===== src/rtl/pipe_stage_reg_if.sv =====
// Valid/ready payload channel shared by the upstream and downstream sides
// of pipe_stage_reg.
interface pipe_stage_reg_if #(
  parameter int WIDTH = 32
);
  logic             valid;
  logic [WIDTH-1:0] data;
  logic             ready;

  modport master (output valid, output data, input ready);
  modport slave  (input valid, input data, output ready);
endinterface


===== src/rtl/pipe_stage_reg.sv =====
// Elastic DEPTH-stage pipeline register with per-stage valid bits and bubble collapse.
// Optional statistics counters are enabled by defining PIPE_STATS_EN.
module pipe_stage_reg #(
  parameter int               WIDTH     = 32,
  parameter int               DEPTH     = 1,
  parameter logic [WIDTH-1:0] RESET_VAL = '0,
  parameter int               CNT_W     = 16,
  localparam int              OCC_W     = $clog2(DEPTH + 1)
) (
  input  logic              CLK,
  input  logic              RST,
  pipe_stage_reg_if.slave   up,
  pipe_stage_reg_if.master  dn,
  input  logic              flush,
  output logic [OCC_W-1:0]  occupancy
`ifdef PIPE_STATS_EN
  ,
  output logic [CNT_W-1:0]  stall_cnt,
  output logic [CNT_W-1:0]  flush_cnt
`endif
);

  logic [DEPTH-1:0] vld;
  logic [DEPTH-1:0] vld_nxt;
  logic [WIDTH-1:0] dat     [DEPTH];
  logic [WIDTH-1:0] dat_nxt [DEPTH];
  logic [DEPTH:0]   rdy;
  logic             in_rdy;

  function automatic logic [OCC_W-1:0] popcount(input logic [DEPTH-1:0] v);
    logic [OCC_W-1:0] cnt;
    cnt = '0;
    for (int i = 0; i < DEPTH; i++) begin
      cnt = cnt + OCC_W'(v[i]);
    end
    return cnt;
  endfunction

  // Ready chain: a stage accepts when it is empty or its own beat moves on.
  always_comb begin : ready_chain
    logic chain;
    chain      = dn.ready;
    rdy[DEPTH] = dn.ready;
    for (int i = DEPTH - 1; i >= 0; i--) begin
      chain  = ~vld[i] | chain;
      rdy[i] = chain;
    end
    in_rdy = rdy[0] & ~flush & ~RST;
  end

  // Next-state: load on transfer, empty on send-only, flush squashes everything.
  always_comb begin
    vld_nxt = vld;
    for (int i = 0; i < DEPTH; i++) begin
      dat_nxt[i] = dat[i];
    end
    if (flush) begin
      vld_nxt = '0;
      for (int i = 0; i < DEPTH; i++) begin
        dat_nxt[i] = RESET_VAL;
      end
    end else begin
      if (up.valid & in_rdy) begin
        vld_nxt[0] = 1'b1;
        dat_nxt[0] = up.data;
      end else if (vld[0] & rdy[1]) begin
        vld_nxt[0] = 1'b0;
      end else begin
        vld_nxt[0] = vld[0];
      end
      for (int i = 1; i < DEPTH; i++) begin
        if (vld[i-1] & rdy[i]) begin
          vld_nxt[i] = 1'b1;
          dat_nxt[i] = dat[i-1];
        end else if (vld[i] & rdy[i+1]) begin
          vld_nxt[i] = 1'b0;
        end else begin
          vld_nxt[i] = vld[i];
        end
      end
    end
  end

  // Stage registers and registered occupancy.
  always_ff @(posedge CLK or posedge RST) begin
    if (RST) begin
      vld       <= '0;
      occupancy <= '0;
      for (int i = 0; i < DEPTH; i++) begin
        dat[i] <= RESET_VAL;
      end
    end else begin
      vld       <= vld_nxt;
      occupancy <= popcount(vld_nxt);
      for (int i = 0; i < DEPTH; i++) begin
        dat[i] <= dat_nxt[i];
      end
    end
  end

  assign up.ready = in_rdy;
  assign dn.valid = vld[DEPTH-1];
  assign dn.data  = dat[DEPTH-1];

`ifdef PIPE_STATS_EN
  localparam logic [CNT_W-1:0] CNT_MAX = '1;

  // Saturating stall and flush counters.
  always_ff @(posedge CLK or posedge RST) begin
    if (RST) begin
      stall_cnt <= '0;
      flush_cnt <= '0;
    end else begin
      if (vld[DEPTH-1] & ~dn.ready & (stall_cnt != CNT_MAX)) begin
        stall_cnt <= stall_cnt + CNT_W'(1);
      end else begin
        stall_cnt <= stall_cnt;
      end
      if (flush & (occupancy != '0) & (flush_cnt != CNT_MAX)) begin
        flush_cnt <= flush_cnt + CNT_W'(1);
      end else begin
        flush_cnt <= flush_cnt;
      end
    end
  end
`endif

endmodule

===== src/flat_wrapper.sv =====
// flat-port wrapper written by rule: the top's interface ports become plain ports
module pipe_stage_reg_flat 
#(
  parameter int               WIDTH     = 32,
  parameter int               DEPTH     = 1,
  parameter logic [WIDTH-1:0] RESET_VAL = '0,
  parameter int               CNT_W     = 16,
  localparam int              OCC_W     = $clog2(DEPTH + 1)
)
  (CLK, RST, flush, occupancy, up_valid, up_data, up_ready, dn_valid, dn_data, dn_ready);
  pipe_stage_reg_if #(.WIDTH(WIDTH)) up_i ();
  pipe_stage_reg_if #(.WIDTH(WIDTH)) dn_i ();
  input  logic CLK;
  input  logic RST;
  input  logic flush;
  output logic [OCC_W-1:0] occupancy;
  input wire logic [$bits(up_i.valid)-1:0] up_valid;
  input wire logic [$bits(up_i.data)-1:0] up_data;
  output wire logic [$bits(up_i.ready)-1:0] up_ready;
  output wire logic [$bits(dn_i.valid)-1:0] dn_valid;
  output wire logic [$bits(dn_i.data)-1:0] dn_data;
  input wire logic [$bits(dn_i.ready)-1:0] dn_ready;
  assign up_i.valid = up_valid;
  assign up_i.data = up_data;
  assign up_ready = up_i.ready;
  assign dn_valid = dn_i.valid;
  assign dn_data = dn_i.data;
  assign dn_i.ready = dn_ready;
  pipe_stage_reg #(.WIDTH(WIDTH), .DEPTH(DEPTH), .RESET_VAL(RESET_VAL), .CNT_W(CNT_W)) u_core (.CLK(CLK), .RST(RST), .up(up_i), .dn(dn_i), .flush(flush), .occupancy(occupancy));
endmodule

===== config.mk =====
export PLATFORM = ihp-sg13g2
export DESIGN_NAME = pipe_stage_reg_flat
export DESIGN_NICKNAME = d
export VERILOG_FILES = /design/src/rtl/pipe_stage_reg_if.sv /design/src/rtl/pipe_stage_reg.sv /design/src/flat_wrapper.sv
export SDC_FILE = /design/constraint.sdc
export NUM_CORES = 1
export LEC_CHECK = 0
export ABC_CLOCK_PERIOD_IN_PS = 3790
export BUFFER_PORTS_ARGS = -buffer_cell sg13g2_buf_4
export CAP_MARGIN = 40
export CORE_MARGIN = 25
export CORE_UTILIZATION = 40
export DETAILED_ROUTE_END_ITERATION = 12
export HOLD_SLACK_MARGIN = 0.15
export PLACE_DENSITY = 0.68
export SYNTH_ARGS = -nofsm -noshare
export SYNTH_HDL_FRONTEND = slang
export SYNTH_SLANG_ARGS = --single-unit
export TNS_END_PERCENT = 5

===== constraint.sdc =====
create_clock -name CLK -period 3.79 [get_ports CLK]
set_input_delay 0.758 -clock CLK [delete_from_list [all_inputs] [get_ports CLK]]
set_output_delay 0.758 -clock CLK [all_outputs]
set_load 0.02 [all_outputs]

Yosys cells after proc, flatten, opt, wreduce, memory -nomap -nowiden. Index checks and enable logic that the tools add are counted.

Bits of input ports: 37. Flip-flop bits (word level): 33.

Muxes and demuxes: 5. Bitwise operators: 8. Reduce and logical (&&, ||, !) cells: 2.

Operator list (count): 2-to-1 mux 32 bit (2); AND 1 bit (4); 2-to-1 mux 1 bit (3); inverter 1 bit (3); nonzero test 3 bit (1); nonzero test 2 bit (1); OR 1 bit (1).

Depth between registers and ports, before layout.
Depth after elaboration: 7. Gate-level depth with buffers: 6.

Worst setup path after synthesis. Ideal clock, no wire load.

Path kind: input to output. Start: input port RST. End: output port up_ready. Data arrival time: 1.556 ns. Cell stages on the path: 2. Path buffers: 0. Data required time: 3.032 ns. Setup slack: 1.476 ns. Cells stage by stage: inv_1 -> and3_1.

Word-level cells in the longest chain between the ends: 2.

Ends and longest elaborated chain: from (decl) (RTL line flat_wrapper.sv:14) `input logic RST;`; inverter 1 bit (RTL line pipe_stage_reg.sv:48) `in_rdy = rdy[0] & ~flush & ~RST;`; AND 1 bit (RTL line pipe_stage_reg.sv:48); to (decl) (RTL line flat_wrapper.sv:19) `output wire logic [$bits(up_i.ready)-1:0] up_ready;`.

Every way passes these cells.

Worst setup path after layout.
Start: input port dn_ready. End: output port up_ready.

Word-level cells in the longest chain between the ends: 3.

Ends and longest elaborated chain: from (decl) (RTL line flat_wrapper.sv:22) `input wire logic [$bits(dn_i.ready)-1:0] dn_ready;`; OR 1 bit (RTL line pipe_stage_reg.sv:45) `chain = ~vld[i] | chain;`; AND 1 bit (2 in a row) (RTL line pipe_stage_reg.sv:48).

Every way passes these cells.

==> metrics.md <==
| Metric | Value |
|---|---|
| Initial Utilization | 0.417 |
| Netlist Area Pre-Place | 2940 um2 |
| Crit path max fanout | 8 |
| Layout overhead on the synthesized area | 36.9% |
| Total of warnings raised by yosys | 1 |
| Maximum achievable frequency | 499 MHz |
| Count of cells resized by post-cts repair | 0 |
| Maximum number of pins on one net before global-route repair | 9 |
| Cell taking the most area after synthesis | sg13g2_dfrbpq_1 |
| Metal4 Use GR | 0 |
| Antenna violations before repair | 0 |
| Fraction of final layout cells sized beyond drive strength 1 | 0.331 |
| Number of synthesized register bits | 33 |
| Placeable core region | 7070 um2 |
| Count of hold-fix buffers inserted at cts | 0 |
| Worst R2R Setup Slack | 2.63 ns |
| Metal2 Use GR | 0.151 |
| Number of diodes | 0 |
| Setup clock skew after layout | 0.00493 ns |
| Well-Tap Cells | 0 |
| Cell Pwr Density | 190 nW/um2 |
| Total setup violations reported at the end of the flow | 0 |
| Pins over their fanout limit | 0 |
| Floorplan die width | 136 um |
| Critical path destination | up_ready |
| Placement-stage worst setup slack | 1.79 ns |
| Antenna Violating Nets Remaining | 0 |
| Setup crit start kind | primary input |
| Standard-cell row count | 22 |
| Number of nets in the finished design | 277 |
| Hold WC Path Type | flop to flop |
| Total stage count of the critical path | 4 |
| Largest vdd supply drop | 3050 uV |
| Final Power | 765 uW |
| RSZ-0062 raised after global routing | no |
| Remaining design rule violation count | 0 |
| Endpoint arrival time on the critical path | 1.25 ns |
| DR pass1 iterations | 4 |
| Vias in the first global route | 1,479 |
| Cell area reported after detailed placement | 3860 um2 |
| Longest individual stage delay on the worst path | 0.20 ns |
| Netlist cell types | 13 |
| Non-Filler Cell Area, Final | 4030 um2 |
| Count of input and output buffers | 71 |
| Clock input transition at the sequential cells of the worst setup and hold paths | 0.04 ns |
| Timing startpoint of the critical path | dn_ready |
| Buffer depth of the longest clock path | 2 |
| Global route overflow | 0 |
| Ports placed on the boundary | 72 |
| Fin Setup TNS | 0 ns |
| Number of clock buffers inserted by TritonCTS | 9 |
| Post-CTS setup repair buffer count | 0 |
| Crit Reg-Reg Endpoint | u_core.dn.data[15]$_DFFE_PP0P_ |
| Leading post-synthesis cells by cell area | sg13g2_dfrbpq_1 (55%), sg13g2_a21o_1 (14%), sg13g2_nand2b_1 (10%), sg13g2_a21oi_1 (9.9%), sg13g2_buf_16 (4.6%) |
| Final number of max-transition violations | 0 |
| Net count after synthesis | 190 |
| Clock insertion delay at the later pin of the skew report | 0.23 ns |
| Cells along the critical path | buf_4 -> nand2b_1 -> and3_1 -> buf_4 |
| Critical-path cell with the highest stage delay | sg13g2_nand2b_1 |
| GPL Wtd Cong | 0.563 |
| Count of cells along the worst register-to-register path | 5 |
| Total leakage power | 0.216 uW |
| Crit. End Element | output port |
| Total buffers and inverters traversed by the critical path | 2 |
| Endpoints failing hold | 0 |
| Fraction of synthesized cell area taken by the top area cell type | 0.549 |
| DIE AREA | 18,400 um2 |
| Half-perimeter wire length after detailed placement | 5870 um |
| Startpoint of the worst register-to-register path | u_core.occupancy$_DFFE_PP0P_ |
| Global-route layer with the greatest usage | Metal2 |
| CTS tree | built |
| Least setup slack across all paths after layout | 1.79 ns |
| WL/cell | 29.6 um |
| Depth of the CTS H-tree | 3 |
| Number of vias after detailed routing | 1,348 |
| Global-route wire length before repair | 10,900 um |
| Max-cap violations | 0 |
| Minimum clock period | 2.00 ns |
| Cell at the root of the clock tree | sg13g2_buf_4 |
| Library cell appearing most often on the critical path | sg13g2_buf_4 |
| Metal3 Use GR | 0.0839 |
| Mapped Cells | 153 |
| Global-route usage over all layers | 0.0567 |
| Register area share after synthesis | 0.549 |
| Overall routed net length | 7250 um |
| Critical setup path kind | primary input to output port |
| Total clock sinks | 33 |
| Outcome | finished, final reports clean |
| Tightest Pin Transition | 0.240 ns |
| Avg Synthesized Cell Area | 19.2 um2 |
| Final worst path period share | 0.529 |
| Worst slew margin relative to its limit | 0.904 |
| Vias per inst | 5.50 |
| Detailed router's first-iteration violation count | 91 |
| Data required, critical path | 3.03 ns |
| Cell type group with the largest total delay on the critical path | simple AND/OR/NAND/NOR gates |
| Height of the die | 136 um |
==> per-stage QoR <==
stage | cells | hold WS (ns) | util
after floorplan | 153 | 0.383 | -
after global placement | 229 | 0.339 | 0.546
after detailed placement | 229 | 0.341 | 0.546
after CTS | 245 | 0.353 | 0.570
after global routing | 245 | 0.374 | 0.570
final | 245 | 0.354 | 0.570
==> worst register-to-register path: cells and delay by family (launching register included) <==
kind | cells | stage delay (ns)
flip-flops | 1 | 0.20
AND/OR/NAND/NOR | 2 | 0.37
buffers and inverters | 2 | 0.32
AO/OA/AOI/OAI | 1 | 0.15
==> sequential cells by signal, summed over array words and instances (netlist names) <==
signal / cells
u_core.dn.data: 32
u_core.occupancy: 1
==> layout by cell type (no fill, tap or decap) <==
cell type	netlist	final
sg13g2_a21o_1	32	32
sg13g2_a21oi_1	32	32
sg13g2_and3_1	2	2
sg13g2_buf_1	10	21
sg13g2_buf_4	0	80
sg13g2_dfrbpq_1	33	33
sg13g2_inv_1	2	9
sg13g2_nand2b_1	33	33
sg13g2_nor2_1	1	1
sg13g2_nor2b_1	1	1
sg13g2_nor2b_2	1	1
==> Yosys cell counts (all sizes together) <==
cell    count
a21o       32
a21oi      32
and3        2
buf        16
dfrbpq     33
inv         2
nand2b     33
nor2        1
nor2b       2
==> worst min path at each step <==
stage                                         from                        endpoint  slack, ns  cells past startpoint
floorplan            u_core.dn.data[0]$_DFFE_PP0P_   u_core.dn.data[0]$_DFFE_PP0P_       0.38                      3
global placement     u_core.dn.data[2]$_DFFE_PP0P_   u_core.dn.data[2]$_DFFE_PP0P_       0.34                      3
detailed placement  u_core.dn.data[13]$_DFFE_PP0P_  u_core.dn.data[13]$_DFFE_PP0P_       0.34                      3
CTS                 u_core.dn.data[13]$_DFFE_PP0P_  u_core.dn.data[13]$_DFFE_PP0P_       0.35                      3
global route        u_core.dn.data[27]$_DFFE_PP0P_  u_core.dn.data[27]$_DFFE_PP0P_       0.37                      3
finish              u_core.dn.data[18]$_DFFE_PP0P_  u_core.dn.data[18]$_DFFE_PP0P_       0.35                      3
==> area by class of cell <==
class | instances | area (um2)
clock buffers | 9 | 131
repair buffers | 92 | 1180
clock inverters | 7 | 38.1
multi-input cells | 102 | 1050
fillers | 401 | 3040
flip-flops and latches | 33 | 1620
inverters | 2 | 10.9
==> where the power goes <==
part           internal [uW]  total [uW]  switching [uW]
sequential               490         497            6.08
clock                   92.4         180            87.4
combinational           49.9        88.5            38.5
total                    633         765             132
==> metal layers <==
| layer | share of wire | wire, um |
|---|---|---|
| Metal3 | 0.44 | 3180 |
| Metal2 | 0.56 | 4040 |
| Metal5 | 0 | 0 |
| Metal4 | 0.0036 | 26 |
==> kinds of logic after synthesis <==
group / synth area share
and+or+nand+nor: 0.120
AOI/OAI and AO/OA: 0.237
buffers and inverters: 0.0937
DFF: 0.549
No activity file was read; power rests on OpenSTA's default activity.
